<file path="src/rtl/ram_arb_pkg.sv">
// ram_arb_pkg: shared defaults, FSM state and read-tag types for the RAM port arbiter.
// Contents: DEF_ADDR_W / DEF_DATA_W defaults, state_t {INIT, ARB}, tag_t {id, rd}.
package ram_arb_pkg;

   localparam int DEF_ADDR_W = 5;
   localparam int DEF_DATA_W = 8;

   typedef enum logic [0:0] {INIT = 1'b0, ARB = 1'b1} state_t;

   typedef struct packed {
      logic id;
      logic rd;
   } tag_t;

endpackage

</file>
<file path="src/rtl/ram_arb_grant.sv">
// ram_arb_grant: two-requester grant selection, fixed priority or round-robin.
// Ports: valid[1:0] request valids, ptr preferred winner on contention (1 = req1),
//        grant[1:0] one-hot grant (zero when nothing is valid).
// Config: define RAM_ARB_RR_EN for round-robin; otherwise requester 0 wins contention.
module ram_arb_grant
   import ram_arb_pkg::*;
(
   input  logic [1:0] valid,
   input  logic       ptr,
   output logic [1:0] grant
);

`ifdef RAM_ARB_RR_EN
   always_comb grant = &valid ? (ptr ? 2'b10 : 2'b01) : valid;
`else
   logic unused_ptr;
   assign unused_ptr = ptr;
   always_comb grant = &valid ? 2'b01 : valid;
`endif

endmodule

</file>
<file path="src/rtl/ram_port_arb.sv">
// ram_port_arb: clears a single-port RAM after reset, then arbitrates two requesters onto it.
// Ports: sys_clk/sys_rst_n (async active-low); reqN_valid/we/addr/wdata in, reqN_ready out;
//        reqN_rvalid/rdata read response; ram_en/we/addr/wr_data to RAM, ram_rd_data from RAM;
//        init_done high once the clear has finished.
// Config: RAM_ARB_RR_EN selects round-robin contention handling (see ram_arb_grant).
module ram_port_arb
   import ram_arb_pkg::*;
#(
   parameter int ADDR_W = DEF_ADDR_W,
   parameter int DATA_W = DEF_DATA_W,
   parameter int RD_LAT = 1
) (
   input  logic              sys_clk,
   input  logic              sys_rst_n,
   input  logic              req0_valid,
   input  logic              req0_we,
   input  logic [ADDR_W-1:0] req0_addr,
   input  logic [DATA_W-1:0] req0_wdata,
   output logic              req0_ready,
   output logic              req0_rvalid,
   output logic [DATA_W-1:0] req0_rdata,
   input  logic              req1_valid,
   input  logic              req1_we,
   input  logic [ADDR_W-1:0] req1_addr,
   input  logic [DATA_W-1:0] req1_wdata,
   output logic              req1_ready,
   output logic              req1_rvalid,
   output logic [DATA_W-1:0] req1_rdata,
   output logic              ram_en,
   output logic              ram_we,
   output logic [ADDR_W-1:0] ram_addr,
   output logic [DATA_W-1:0] ram_wr_data,
   input  logic [DATA_W-1:0] ram_rd_data,
   output logic              init_done
);

   state_t            state;
   logic [ADDR_W:0]   init_cnt;
   logic [1:0]        gnt;
   logic              ptr;
   logic              accept;
   logic              acc_we;
   logic [ADDR_W-1:0] acc_addr;
   logic [DATA_W-1:0] acc_wdata;
   tag_t              tag_q [RD_LAT+1];
   tag_t              tag_out;

   ram_arb_grant u_grant (
      .valid ({req1_valid, req0_valid}),
      .ptr   (ptr),
      .grant (gnt)
   );

   assign req0_ready = state == ARB && gnt[0];
   assign req1_ready = state == ARB && gnt[1];
   assign accept     = req0_ready || req1_ready;
   assign acc_we     = req1_ready ? req1_we : req0_we;
   assign acc_addr   = req1_ready ? req1_addr : req0_addr;
   assign acc_wdata  = req1_ready ? req1_wdata : req0_wdata;
   assign init_done  = state == ARB;
   assign tag_out    = tag_q[RD_LAT];

   // init_cnt carries one extra bit so the last clear write is still on the bus
   // while the FSM sits in INIT; ARB (and init_done) follow on the next cycle.
   always_ff @(posedge sys_clk or negedge sys_rst_n) begin
      if (!sys_rst_n) begin
         state       <= INIT;
         init_cnt    <= '0;
         ptr         <= 1'b0;
         ram_en      <= 1'b0;
         ram_we      <= 1'b0;
         ram_addr    <= '0;
         ram_wr_data <= '0;
      end else if (state == INIT) begin
         ram_en      <= !init_cnt[ADDR_W];
         ram_we      <= !init_cnt[ADDR_W];
         ram_addr    <= init_cnt[ADDR_W-1:0];
         ram_wr_data <= '0;
         init_cnt    <= init_cnt + (ADDR_W+1)'(1);
         if (init_cnt[ADDR_W]) state <= ARB;
      end else begin
         ram_en <= accept;
         ram_we <= accept && acc_we;
         if (accept) begin
            ram_addr    <= acc_addr;
            ram_wr_data <= acc_wdata;
            ptr         <= req0_ready;
         end
      end
   end

   // The tag enters at acceptance and reaches the last stage in the cycle the RAM
   // presents the read data, so the response can be captured and routed by id.
   always_ff @(posedge sys_clk or negedge sys_rst_n) begin
      if (!sys_rst_n) begin
         for (int i = 0; i <= RD_LAT; i++) tag_q[i] <= '0;
         req0_rvalid <= 1'b0;
         req1_rvalid <= 1'b0;
         req0_rdata  <= '0;
         req1_rdata  <= '0;
      end else begin
         tag_q[0] <= '{id: req1_ready, rd: accept && !acc_we};
         for (int i = 1; i <= RD_LAT; i++) tag_q[i] <= tag_q[i-1];
         req0_rvalid <= tag_out.rd && !tag_out.id;
         req1_rvalid <= tag_out.rd && tag_out.id;
         if (tag_out.rd && !tag_out.id) req0_rdata <= ram_rd_data;
         if (tag_out.rd && tag_out.id) req1_rdata <= ram_rd_data;
      end
   end

endmodule

</file>
<file path="config.mk">
export PLATFORM = asap7
export DESIGN_NAME = ram_port_arb
export DESIGN_NICKNAME = d
export VERILOG_FILES = /design/src/rtl/ram_arb_pkg.sv /design/src/rtl/ram_arb_grant.sv /design/src/rtl/ram_port_arb.sv
export SDC_FILE = /design/constraint.sdc
export NUM_CORES = 1
export LEC_CHECK = 0
export BUFFER_PORTS_ARGS = -buffer_cell BUFx2_ASAP7_75t_R
export CAP_MARGIN = 10
export CORE_MARGIN = 1
export CORE_UTILIZATION = 56
export CORNER = TC
export DETAILED_ROUTE_END_ITERATION = 12
export HOLD_SLACK_MARGIN = 2.0
export PLACE_DENSITY = 0.86
export SYNTH_ARGS = -nofsm -noshare
export SYNTH_HDL_FRONTEND = slang
export SYNTH_SLANG_ARGS = --single-unit
</file>
<file path="constraint.sdc">
# times in ps, capacitances in fF
create_clock -name sys_clk -period 590 [get_ports sys_clk]
set_clock_uncertainty 10 [all_clocks]
set_input_delay 88.5 -clock sys_clk [delete_from_list [all_inputs] [get_ports sys_clk]]
set_output_delay 88.5 -clock sys_clk [all_outputs]
set_load 1 [all_outputs]
</file>
<file path="asap7_excerpts/config.mk">
# Excerpt of asap7/config.mk
# The design's config.mk overrides what is set with ?=.
export DONT_USE_CELLS          = *x1p*_ASAP7* *xp*_ASAP7*
export DONT_USE_CELLS          += SDF* ICG*
export PLACE_DENSITY ?= 0.60
export MIN_ROUTING_LAYER       ?= M2
export MIN_CLK_ROUTING_LAYER   ?= M4
export MAX_ROUTING_LAYER       ?= M7
</file>
<file path="asap7_excerpts/tech.lef">
# Excerpt of asap7/lef/asap7_tech_1x_201209.lef
LAYER M1
  TYPE ROUTING ;
  DIRECTION VERTICAL ;
  PITCH 0.036 ;
  WIDTH 0.018 ;
END M1
LAYER M2
  TYPE ROUTING ;
  DIRECTION HORIZONTAL ;
  WIDTH 0.018 ;
  PITCH 0.045 0.036 ;
END M2
LAYER M3
  TYPE ROUTING ;
  DIRECTION VERTICAL ;
  PITCH 0.036 ;
  WIDTH 0.018 ;
END M3
LAYER M4
  TYPE ROUTING ;
  DIRECTION HORIZONTAL ;
  PITCH 0.048 ;
  WIDTH 0.024 ;
END M4
LAYER M5
  TYPE ROUTING ;
  DIRECTION VERTICAL ;
  PITCH 0.048 ;
  WIDTH 0.024 ;
END M5
LAYER M6
  TYPE ROUTING ;
  DIRECTION HORIZONTAL ;
  PITCH 0.064 ;
  WIDTH 0.032 ;
END M6
LAYER M7
  TYPE ROUTING ;
  DIRECTION VERTICAL ;
  PITCH 0.064 ;
  WIDTH 0.032 ;
  TYPE ROUTING ;
  DIRECTION VERTICAL ;
END M7
# Excerpt of asap7/lef/asap7sc7p5t_28_R_1x_220121a.lef
SITE asap7sc7p5t
  CLASS CORE ;
  SIZE 0.054 BY 0.270 ;
END asap7sc7p5t
</file>
<file path="asap7_excerpts/setRC.tcl">
# Excerpt of asap7/setRC.tcl
# kohm/um and fF/um, for estimates until the routed wires are extracted.
set_layer_rc -layer M2 -resistance 4.62311E-02 -capacitance 1.84542E-01
set_layer_rc -layer M3 -resistance 3.63251E-02 -capacitance 1.53955E-01
set_layer_rc -layer M4 -resistance 2.03083E-02 -capacitance 1.89434E-01
set_layer_rc -layer M5 -resistance 1.93005E-02 -capacitance 1.71593E-01
set_layer_rc -layer M6 -resistance 1.18619E-02 -capacitance 1.76146E-01
set_layer_rc -layer M7 -resistance 1.25311E-02 -capacitance 1.47030E-01
set_wire_rc -signal -resistance 3.23151E-02 -capacitance 1.73323E-01
set_wire_rc -clock -resistance 5.13971E-02 -capacitance 1.44549E-01
</file>
<file path="asap7_excerpts/cells.lib">
/* Parts of the Liberty data used for synthesis and timing (excerpt, values as in the source).
   Cells: for some kinds of gate, the type with the most instances after synthesis (run 1). Some
   cells of the worst setup path after synthesis (run 1) are included. Delay tables are given for
   some arcs of that path, cut to the rows and columns near its slews and loads. The other tables
   are samples, cut to their first index points. Units and nominal conditions, the same in each
   file, are given once. Other cells, attributes and tables are omitted. */
/* asap7/lib/NLDM/asap7sc7p5t_AO_RVT_TT_nldm_211120.lib.gz */
library (asap7sc7p5t_AO_RVT_TT_nldm_211120) {
  delay_model : table_lookup;
  capacitive_load_unit (1,ff);
  leakage_power_unit : "1pW";
  time_unit : "1ps";
  voltage_unit : "1V";
  nom_temperature : 25;
  nom_voltage : 0.7;
  operating_conditions (PVT_0P7V_25C) {
    process : 1;
    temperature : 25;
    voltage : 0.7;
  }
  cell (AO21x1_ASAP7_75t_R) {
    area : 0.08748;
    leakage_power () {
      value : 121.333;
    }
    pin (Y) {
      direction : output;
      function : "(A1 * A2) + (B)";
    }
    pin (A1) {
      direction : input;
      capacitance : 0.556025;
    }
    pin (A2) {
      direction : input;
      capacitance : 0.57002;
    }
    pin (B) {
      direction : input;
      capacitance : 0.570737;
    }
  }
}
/* asap7/lib/NLDM/asap7sc7p5t_INVBUF_RVT_TT_nldm_220122.lib.gz */
library (asap7sc7p5t_INVBUF_RVT_TT_nldm_211120) {
  lu_table_template (delay_template_7x7_x1) {
    variable_1 : input_net_transition;
    variable_2 : total_output_net_capacitance;
  }
  power_lut_template (power_template_7x7_x1) {
    variable_1 : input_transition_time;
    variable_2 : total_output_net_capacitance;
  }
  cell (BUFx2_ASAP7_75t_R) {
    area : 0.0729;
    pin (Y) {
      direction : output;
      function : "A";
      timing () {
        related_pin : "A";
        timing_sense : positive_unate;
        timing_type : combinational;
        cell_rise (delay_template_7x7_x1) {
          index_1 ("5, 10, 20");
          index_2 ("5.76, 11.52");
          values ( \
            "26.5415, 38.1179", \
            "28.3809, 39.8884", \
            "31.5351, 43.0399" \
          );
        }
      }
    }
    pin (A) {
      direction : input;
      capacitance : 0.534279;
    }
  }
  cell (BUFx6f_ASAP7_75t_R) {
    area : 0.1458;
    pin (Y) {
      direction : output;
      function : "A";
      timing () {
        related_pin : "A";
        timing_sense : positive_unate;
        timing_type : combinational;
        cell_fall (delay_template_7x7_x1) {
          index_1 ("5, 10");
          index_2 ("5.76, 11.52, 23.04");
          values ( \
            "18.1043, 21.8641, 28.5753", \
            "19.9362, 23.7036, 30.4251" \
          );
        }
      }
    }
    pin (A) {
      direction : input;
      capacitance : 1.20287;
    }
  }
  cell (INVx1_ASAP7_75t_R) {
    area : 0.04374;
    leakage_power () {
      value : 51.1588;
    }
    pin (Y) {
      direction : output;
      function : "!A";
      internal_power () {
        related_pin : "A";
        rise_power (power_template_7x7_x1) {
          index_1 ("5, 10");
          index_2 ("0.72, 1.44, 2.88");
          values ( \
            "0.121576, 0.124757, 0.126906", \
            "0.116237, 0.119238, 0.120157" \
          );
        }
      }
    }
    pin (A) {
      direction : input;
      capacitance : 0.619928;
    }
  }
  cell (INVx2_ASAP7_75t_R) {
    area : 0.05832;
    pin (Y) {
      direction : output;
      function : "!A";
      timing () {
        related_pin : "A";
        timing_sense : negative_unate;
        timing_type : combinational;
        cell_rise (delay_template_7x7_x1) {
          index_1 ("10, 20");
          index_2 ("1.44, 2.88, 5.76");
          values ( \
            "8.27935, 11.1874, 16.9408", \
            "11.0707, 14.8192, 20.7805" \
          );
        }
      }
    }
    pin (A) {
      direction : input;
      capacitance : 1.19281;
    }
  }
}
/* asap7/lib/NLDM/asap7sc7p5t_SEQ_RVT_TT_nldm_220123.lib */
library (asap7sc7p5t_SEQ_RVT_TT_nldm_220123) {
  power_lut_template (passive_power_template_7x1) {
    variable_1 : input_transition_time;
  }
  cell (DFFASRHQNx1_ASAP7_75t_R) {
    area : 0.37908;
    leakage_power () {
      value : 288.555;
    }
    pin (QN) {
      direction : output;
      function : "IQN";
    }
    pin (CLK) {
      direction : input;
      capacitance : 0.462899;
      internal_power () {
        when : "(!D * !RESETN * !SETN * !QN)";
        rise_power (passive_power_template_7x1) {
          index_1 ("5, 10, 20");
          values ( \
            "0.267014, 0.264108, 0.259228" \
          );
        }
      }
    }
    pin (D) {
      direction : input;
      capacitance : 0.561679;
    }
    pin (RESETN) {
      direction : input;
      capacitance : 0.73979;
    }
    pin (SETN) {
      direction : input;
      capacitance : 1.07945;
    }
    ff (IQN,IQNN) {
      clear : "!SETN";
      clocked_on : "CLK";
      next_state : "!D";
      preset : "!RESETN";
    }
  }
}
/* asap7/lib/NLDM/asap7sc7p5t_SIMPLE_RVT_TT_nldm_211120.lib.gz */
library (asap7sc7p5t_SIMPLE_RVT_TT_nldm_211120) {
  lu_table_template (delay_template_7x7_x1) {
    variable_1 : input_net_transition;
    variable_2 : total_output_net_capacitance;
  }
  cell (AND3x1_ASAP7_75t_R) {
    area : 0.08748;
    pin (Y) {
      direction : output;
      function : "(A * B * C)";
      timing () {
        related_pin : "B";
        timing_sense : positive_unate;
        timing_type : combinational;
        cell_rise (delay_template_7x7_x1) {
          index_1 ("10, 20, 40");
          index_2 ("1.44, 2.88");
          values ( \
            "27.8392, 34.2918", \
            "30.0796, 36.5231", \
            "34.1009, 40.6426" \
          );
        }
      }
    }
    pin (A) {
      direction : input;
      capacitance : 0.589755;
    }
    pin (B) {
      direction : input;
      capacitance : 0.553015;
    }
    pin (C) {
      direction : input;
      capacitance : 0.55229;
    }
  }
}
</file>
Word-level counts from Yosys, hierarchy flattened:

Index checks and enable logic that the tools add are counted.

* flip-flop bits (word level): 44
* output and inout bits: 36

* $add $sub $neg: 1
* eq/ne operators: 1
* mux-type cells: 12
* reductions and logical operators: 11

Operators by type and width (number)
* 8-bit 2-to-1 mux: 3
* 5-bit 2-to-1 mux: 3
* 6-bit by 1-bit adder with 6-bit output (second input constant): 1
* 1-bit logical AND: 6
* 1-bit 2-to-1 mux: 5
* 1-bit zero test: 3
* 2-bit 2-to-1 mux: 1
* 2-bit by 1-bit inequality test with 1-bit output (second input constant): 1
* 2-bit AND reduction: 1
* 1-bit logical OR: 1

Logic depth before layout (Yosys ltp):

Gate-level depths: netlist (run 1).

* depth after elaboration: 6
* mapped depth: 6

Cells and area by module:

A second synthesis (run 1) with hierarchy kept.

* cells, all modules: 218
* area, all modules: 31.653 µm²

By module, submodules not included
* ram_port_arb: instances 1, cells an instance 215, area an instance 31.376 µm², sequential area each 17.059 µm²
* ram_arb_grant: instances 1, cells an instance 3, area an instance 0.277 µm², sequential area each 0.000 µm²

Worst setup path before layout (run 1):

OpenSTA, ideal clock, no wires.

* kind: in2out
* start point: input port req0_valid
* end point: output port req1_ready
* data arrival time: 182.8 ps
* data required time: 491.5 ps
* setup slack: 308.7 ps
* stages on the path: 4
* path buffers: 2
* cells stage by stage: BUFx6f > INVx2 > BUFx2 > AND3x1

* cells in the longest elaborated chain, start to end: 3

RTL lines
* start: declaration: RTL line ram_port_arb.sv:15 `input logic req0_valid,`
* 2-bit AND reduction: RTL line ram_arb_grant.sv:18 `always_comb grant = &valid ? 2'b01 : valid;`
* 2-bit 2-to-1 mux: RTL line ram_arb_grant.sv:18
* 1-bit logical AND: RTL line ram_port_arb.sv:55 `assign req1_ready = state == ARB && gnt[1];`
* end: declaration: RTL line ram_port_arb.sv:26 `output logic req1_ready,`

Every way passes these cells.

Worst setup path after layout (run 1):

* start point: register state (netlist: init_done)
* end point: output port req1_ready

* cells in the longest elaborated chain, start to end: 1

RTL lines
* start: declaration: RTL line ram_port_arb.sv:37 `state_t state;`
* start signal: assignment: RTL line ram_port_arb.sv:67 `state <= INIT;`
* start signal: assignment: RTL line ram_port_arb.sv:80 `if (init_cnt[ADDR_W]) state <= ARB;`
* 1-bit logical AND: RTL line ram_port_arb.sv:55

Every way passes these cells.

Use of the excerpt's cells after synthesis (run 1):

Instances and area
* DFFASRHQNx1: number 44, area of all instances 16.680 µm²
* INVx1: number 40, area of all instances 1.750 µm²
* AO21x1: number 20, area of all instances 1.750 µm²
* AND3x1: number 10, area of all instances 0.875 µm²
* BUFx6f: number 4, area of all instances 0.583 µm²
* BUFx2: number 2, area of all instances 0.146 µm²
* INVx2: number 2, area of all instances 0.117 µm²
* other types (22): number 87, area of all instances 9.025 µm²
* all cells: number 209, area of all instances 30.924 µm²

Slew, load and delay along the worst setup path after synthesis (run 1):

OpenSTA, ideal clock, no wires.

* kind: in2out
* input arrival: 88.5 ps

Arcs
* BUFx6f: arc A -> Y, edge in and out fall -> fall, input transition 0.0 ps, fanout 10, output load 7.82 fF, arc delay 17.6 ps
* INVx2: arc A -> Y, edge in and out fall -> rise, input transition 13.6 ps, fanout 6, output load 3.16 fF, arc delay 13.1 ps
* BUFx2: arc A -> Y, edge in and out rise -> rise, input transition 16.8 ps, fanout 10, output load 6.01 fF, arc delay 31.0 ps
* AND3x1: arc B -> Y, edge in and out rise -> rise, input transition 30.0 ps, fanout 2, output load 1.56 fF, arc delay 32.6 ps

* data arrival time: 182.8 ps
* data required time: 491.5 ps
* setup slack: 308.7 ps

==> results of run 1 <==
per-layer routing:
metal	vias to the layer above	track usage, %	wire (µm)	part of all wire [%]
M4	33	4.52	84	15
M3	160	15.2	258	47
M5	0	3.12	28	5.1
M7	-	0	0	0
M2	1109	15.9	180	33
M6	0	0	0	0
M1	847	-	-	-
sequential cells by signal, summed over array words and instances, names as in the netlist, 2 cells and up:
register,count
init_cnt,6
tag_out,2
req0_rdata,8
ram_wr_data,8
tag_q,2
ram_addr,5
req1_rdata,8
kinds of logic after synthesis:
kind of cell | Yosys count | share of synthesized area [%]
simple gates | 62 | 17.9
flops | 44 | 53.9
compound gates | 44 | 15.0
xor+xnor | 5 | 2.59
other cells | 1 | 0.141
buf+inv | 53 | 10.4
path summary, 6_finish.rpt:
check                           from     endpoint  depth (start not counted)
setup / recovery           init_done   req1_ready                          3
hold / removal              tag_q[2]   tag_out[0]                          1
setup reg to reg           init_done  init_cnt[5]                          3
hold reg to reg             tag_q[2]   tag_out[0]                          1
max in group asynchronous  sys_rst_n  ram_addr[0]                          1
min in group asynchronous  sys_rst_n  req0_rvalid                          1
through the flow:
| step | utilization (%) | cell area [µm²] |
|---|---|---|
| finish | 72.8 | 39.3 |
| global route | 72.8 | 39.3 |
| CTS | 72.8 | 39.3 |
| detailed placement | 71.5 | 38.6 |
| global placement | 71.5 | 38.6 |
| floorplan | - | 32.8 |
power by group through the flow:
stage	clock network [mW]	logic, mW	registers, mW
final	0.0460	0.0440	0.0839
after CTS	0.0462	0.0442	0.0839
after detailed placement	0	0.0441	0.0863
after global placement	0	0.0436	0.0862
after floorplan	0	0.0274	0.0854
after global routing	0.0485	0.0466	0.0844
placed cells by master, fill, tap and decap left out, types with 7 or more instances in the layout:
master	count
OA211x2_ASAP7_75t_R	11
NAND2x1_ASAP7_75t_R	7
TIEHIx1_ASAP7_75t_R	44
AO21x1_ASAP7_75t_R	20
BUFx2_ASAP7_75t_R	81
INVx1_ASAP7_75t_R	40
DFFASRHQNx1_ASAP7_75t_R	44
NOR2x1_ASAP7_75t_R	17
OR3x1_ASAP7_75t_R	9
AND2x2_ASAP7_75t_R	12
AND3x1_ASAP7_75t_R	10
worst register-to-register path, stage by stage, from the launching register on:
cell	delay (ps)
DFFASRHQNx1_ASAP7_75t_R	104
INVx3_ASAP7_75t_R	51
OR5x1_ASAP7_75t_R	58
XOR2x2_ASAP7_75t_R	35
area by class of cell:
type	count	area share, %
Clock inverter	1	0.186
Multi-Input combinational cell	111	28.0
Inverter	43	4.94
Tap cell	54	4.01
Tie cell	44	4.90
Sequential cell	44	42.5
Timing Repair Buffer	75	13.9
Clock buffer	7	1.63
==> impl_metrics.yaml, run 1 <==
yosys:
  synthMostInstantiatedCell: "DFFASRHQNx1_ASAP7_75t_R"
  synth.top_cells.by_count: "DFFASRHQNx1_ASAP7_75t_R (44), INVx1_ASAP7_75t_R (40), AO21x1_ASAP7_75t_R (20)"
  synth_top_flop_cell: "DFFASRHQNx1_ASAP7_75t_R"
  asyncSetResetFlopFracSynth_pct: 100
  seq_area_frac_synth_pct: 53.9
  yosys_warnings: 1
  synth.largest_area_cell: "DFFASRHQNx1_ASAP7_75t_R"
  gate_count_after_technology_mapping: 209
  synth_top_cells_by_area: "DFFASRHQNx1_ASAP7_75t_R (54%), AO21x1_ASAP7_75t_R (5.7%), INVx1_ASAP7_75t_R (5.7%), NOR2x1_ASAP7_75t_R (4.8%), OA211x2_ASAP7_75t_R (4.1%)"
  synthDistinctLibCells: 29
  synthDominantCellAreaShare_pct: 53.9
  syn_avg_cell_area_um2: 0.148
  synth.ff_latch_count: 44
  synth_area_um2: 30.9
cts:
  htreeDepth: 2
  ctsLongestPathBuffers: 2
  clk_latency_ps: 55
  clock_sink_count: 44
  clkTransAtPathRegs_ps: 40
  tritoncts: "done"
  ctsHoldBuffers: 0
  cts_root_buf: "BUFx2_ASAP7_75t_R"
  cts_inserted_buffers: 5
  cts_repair_resize_count: 0
  cts_setup_buffers: 0
final_layout:
  non_filler_cells_final: 379
  ff_latch_area_um2: 16.7
  drive_gt1_share_pct: 37.5
  num-nets-final: 364
  number_of_inserted_filler_cells_in_the_final_layout: 280
  area_delta_synth_final_pct: 27.0
  area_used_by_multi_input_combinational_logic_um2: 11.0
  n_antenna_cell: 0
detailed_routing:
  drtAntennaViolNets: 0
  firstDrtPassIters: 4
  dr_total_vias: 2149
  drt-vias-per-instance: 5.67
  drt-wirelength-per-cell_um: 1.46
  initialDrtViolationCount: 60
  route.detailed.drc: 0
  drt-total-wl_um: 552
floorplan:
  die_x_um: 9.43
  design.portCount: 76
  num_rows: 27
  core_area_um2: 53.9
  floorplan.die_area_um2: 88.9
  start_util_pct: 57.3
  die-height_um: 9.43
power:
  cellPowerDensity_nw_per_um2: 4430
  portion_of_total_power_attributed_to_combinational_logic_pct: 25.3
  peakVddDrop_mv: 1.45
  power_report.internal_total_mw: 0.120
  p_leak_nw: 24.7
  sequentialPowerShare_pct: 48.2
  power.share.clock_pct: 26.5
  power_mw: 0.174
  netSwitchingFraction_pct: 31.0
  power.switching_mw: 0.0538
setup_path:
  cp_cell_sequence: "INVx3 -> AND3x1 -> BUFx2"
  dominant_delay_contributor_by_cell_family_on_the_critical_path: "flip-flops"
  path_buf_inv: 2
  timing.critical_path.arrival_ps: 275
  start_kind: "register"
  max_stage_delay_ps: 104
  setup.reg_to_reg.worst_slack_ps: 317
  cp.required_ps: 492
  critical_path.max_fanout: 24
  critPathCaptureType: "output port"
  critPathSlowestCell: "DFFASRHQNx1_ASAP7_75t_R"
  timing_worst_setup_path_type: "register to output port"
outcome:
  outcome: "finished clean"
global_routing:
  grt_first_pass_wirelength_um: 902
  maximum_number_of_pins_on_one_net_before_global_route_repair: 45
  via_count_of_the_first_global_routing_pass: 2080
  track_usage_pct: 7.88
  gr-total-overflow: 0
placed_design:
  hpwl_um: 432
  io_buffer_count: 75
  dpl.cell_count: 371
  gp_congestion: 0.544
  post_placement_setup_slack_ps: 261
timing:
  fmax_mhz: 2680
  post-route-worst-setup-slack_ps: 217
  timing.final.crit_period_ps: 373
  hold-worst-slack_ps: 29.9
  worst_slew_pin_tran_ps: 187
  grt_setup_unrepaired: "no"
  final_hold_viol_count: 0
  timing.max_slew.rel_slack_pct: 41.5
  final.period_utilization_pct: 63.3
  finalSetupTns_ps: 0
  report.final.slew_viol_count: 0
  final-setup-viol-count: 0
run:
  drv.max_cap_violation_count: 0
hold_path:
  min-delay-path-class: "register to register"
Note: power is estimated with default switching activity, not from simulation.
==> inputs of run 2 (changes only) <==
- ABC_AREA: default -> 1
- CORE_UTILIZATION: 56 -> 48
- PLACE_DENSITY: 0.86 -> 0.78
- clock period: 590 -> 300 ps (I/O delays scaled with it)
==> run 2 against run 1 <==
Global-route usage decreased by 0.54 points; die area increased by 25%; sequential cell count unchanged; synthesized cell count increased by 19%; worst setup slack got worse by 200 ps; synthesized area increased by 14%; sequential share of layout area decreased by 5.3 points; largest cell class unchanged; largest power group unchanged; critical path type unchanged; register-to-register slack got worse by 270 ps; power increased by 110%; combinational power increased by 140%; sequential power increased by 100%.
==> impl_metrics.yaml, run 2 <==
cts:
  cts_inserted_buffers: 5
  clkTransAtPathRegs_ps: 42
  tritoncts: "done"
  cts_repair_resize_count: 0
  cts_root_buf: "BUFx2_ASAP7_75t_R"
  clk_latency_ps: 56
  clock_sink_count: 44
  htreeDepth: 2
  ctsLongestPathBuffers: 2
placed_design:
  io_buffer_count: 75
  gp_congestion: 0.524
  post_placement_setup_slack_ps: 33.2
  hpwl_um: 496
  placed_cell_areas_um2: 43.2
floorplan:
  die_x_um: 10.6
  floorplan.die_area_um2: 111
  design.portCount: 76
  start_util_pct: 49.2
  num_rows: 31
  core_area_um2: 71.4
  die-height_um: 10.6
setup_path:
  setup.worst_path.end: "req1_ready"
  max_stage_delay_ps: 80
  cp_cell_sequence: "INVx5 -> NAND2x2 -> NOR2x1 -> BUFx2"
  worstSetupPathDepth: 4
  setup_crit_start: "init_done"
  timing.rr.end: "ram_wr_data[4]"
  r2r_start: "init_done"
  r2r_cells: 5
  critical_path.max_fanout: 15
  critPathCaptureType: "output port"
  start_kind: "register"
  path_buf_inv: 2
  critPathSlowestCell: "DFFASRHQNx1_ASAP7_75t_R"
  timing_worst_setup_path_type: "register to output port"
  cp.required_ps: 245
  timing.critical_path.arrival_ps: 231
  dominant_delay_contributor_by_cell_family_on_the_critical_path: "flip-flops"
  setup.reg_to_reg.worst_slack_ps: 43
timing:
  fmax_mhz: 3490
  report.final.slew_viol_count: 0
  final.period_utilization_pct: 95.5
  timing.max_slew.rel_slack_pct: 38.3
  finalSetupTns_ps: 0
  worst_slew_pin_tran_ps: 198
  timing.final.crit_period_ps: 286
  final_hold_viol_count: 0
  grt_setup_unrepaired: "no"
  post-route-worst-setup-slack_ps: 13.5
  final-setup-viol-count: 0
detailed_routing:
  drt-wirelength-per-cell_um: 1.42
  firstDrtPassIters: 2
  drt-vias-per-instance: 5.39
  route.detailed.drc: 0
  drtAntennaViolNets: 0
  initialDrtViolationCount: 48
  drt-total-wl_um: 632
  dr_total_vias: 2394
global_routing:
  via_count_of_the_first_global_routing_pass: 2364
  maximum_number_of_pins_on_one_net_before_global_route_repair: 45
  grt_first_pass_wirelength_um: 1070
  track_usage_pct: 7.34
  gr-total-overflow: 0
yosys:
  yosys_warnings: 1
  synth.largest_area_cell: "DFFASRHQNx1_ASAP7_75t_R"
  asyncSetResetFlopFracSynth_pct: 100
  synthMostInstantiatedCell: "INVx1_ASAP7_75t_R"
  synth_top_cells_by_area: "DFFASRHQNx1_ASAP7_75t_R (47%), NOR2x1_ASAP7_75t_R (8.5%), INVx1_ASAP7_75t_R (6.7%), NAND2x1_ASAP7_75t_R (6.7%), NAND3x1_ASAP7_75t_R (5.0%)"
  gate_count_after_technology_mapping: 249
  seq_area_frac_synth_pct: 47.4
  synth.ff_latch_count: 44
  synthDominantCellAreaShare_pct: 47.4
  synth.top_cells.by_count: "INVx1_ASAP7_75t_R (54), DFFASRHQNx1_ASAP7_75t_R (44), NOR2x1_ASAP7_75t_R (34)"
  synthDistinctLibCells: 26
  synth_area_um2: 35.2
  synth_top_flop_cell: "DFFASRHQNx1_ASAP7_75t_R"
  syn_avg_cell_area_um2: 0.141
final_layout:
  area_used_by_multi_input_combinational_logic_um2: 14.3
  layout_common_cells: "BUFx2_ASAP7_75t_R (91), INVx1_ASAP7_75t_R (54), DFFASRHQNx1_ASAP7_75t_R (44), TIEHIx1_ASAP7_75t_R (44), NOR2x1_ASAP7_75t_R (34)"
  num-nets-final: 421
  n_antenna_cell: 0
  drive_gt1_share_pct: 31.9
  ff_latch_area_um2: 16.7
  layout.cells.most_common: "BUFx2_ASAP7_75t_R"
  fin_util_pct: 62.8
  layout_top_registers: "ram_wr_data (8), req0_rdata (8), req1_rdata (8)"
  stdcell_area_um2: 44.9
  number_of_inserted_filler_cells_in_the_final_layout: 420
  area_delta_synth_final_pct: 27.6
power:
  power_mw: 0.367
  peakVddDrop_mv: 2.39
  cellPowerDensity_nw_per_um2: 8190
  p_leak_nw: 28.0
outcome:
  outcome: "finished clean"
hold_path:
  min-delay-path-class: "input pin to register"
run:
  drv.max_cap_violation_count: 0
-- run 2: cell count changes in the layout (fill, tap and decap cells not counted), sizes merged, moves of 8 or more --
cell / previous run / this run
NAND2: 7 / 28
NOR2: 18 / 38
BUF: 82 / 99
INV: 44 / 58
OAI21: 3 / 15
AOI21: 0 / 11
NAND3: 0 / 11
OA211: 11 / 0
AND2: 12 / 2
AND3: 10 / 1
OR3: 9 / 1
-- run 2: kinds of logic (layout without fill, tap and decap cells) --
group,after synthesis,count (layout),synth area share (%)
compound gates,49,49,14.7
xor+xnor,4,4,1.82
buf+inv,67,157,11.7
flops,44,44,47.4
other cells,1,44,0.124
simple gates,84,84,24.2
-- run 2: power by group --
group          internal (mW)  switching [mW]  leakage [nW]  total (mW)
Combinational         0.0507          0.0555          19.6       0.106
Sequential             0.158          0.0110          7.59       0.169
Clock                 0.0341          0.0584         0.827      0.0925
-- run 2: through the flow --
stage,cells,hold slack (ps)
global placement,423,36.9
detailed placement,423,37.5
floorplan,292,13.8
global route,444,5.03
finish,444,5.67
CTS,444,4.66
-- run 2: final cells by class --
class                           instances  share of cell area [%]
Sequential cell                        44                    37.2
Multi-Input combinational cell        137                    31.9
Timing Repair Buffer                   93                    15.3
Inverter                               56                    5.62
Tie cell                               44                    4.29
Tap cell                               62                    4.03
Clock buffer                            6                    1.27
Clock inverter                          2                   0.357
-- run 2: worst min path at each step --
stage                             from           to  slack (ps)  cells after the start
after floorplan              sys_rst_n  init_cnt[0]          14                      0
after global placement        tag_q[2]   tag_out[0]          37                      1
after detailed placement      tag_q[2]   tag_out[0]          38                      1
after CTS                 req1_addr[3]  ram_addr[3]           5                      4
after global routing      req1_addr[3]  ram_addr[3]           5                      4
final                     req1_addr[3]  ram_addr[3]           6                      4
-- run 2: worst reg2reg max path: cells and delay by family (launching register included) --
family,cells,stage delay [ps]
flops,1,80
buf+inv,2,79
simple gates,2,55
compound gates,1,15
-- run 2: routing by layer --
metal / up-vias / wire length, µm / track usage [%]
M7: - / 0 / 0
M6: 0 / 0 / 0
M5: 0 / 21 / 2.09
M4: 27 / 83 / 3.98
M3: 146 / 299 / 14.8
M2: 1259 / 227 / 15.0
M1: 962 / - / -
-- run 2: repair_timing --
action | in CTS | in global routing
hold buffers | 11 | 0
setup endpoints to repair | 1 | 0
endpoints found under the hold margin | 18 | 0
setup buffers | 2 | 0
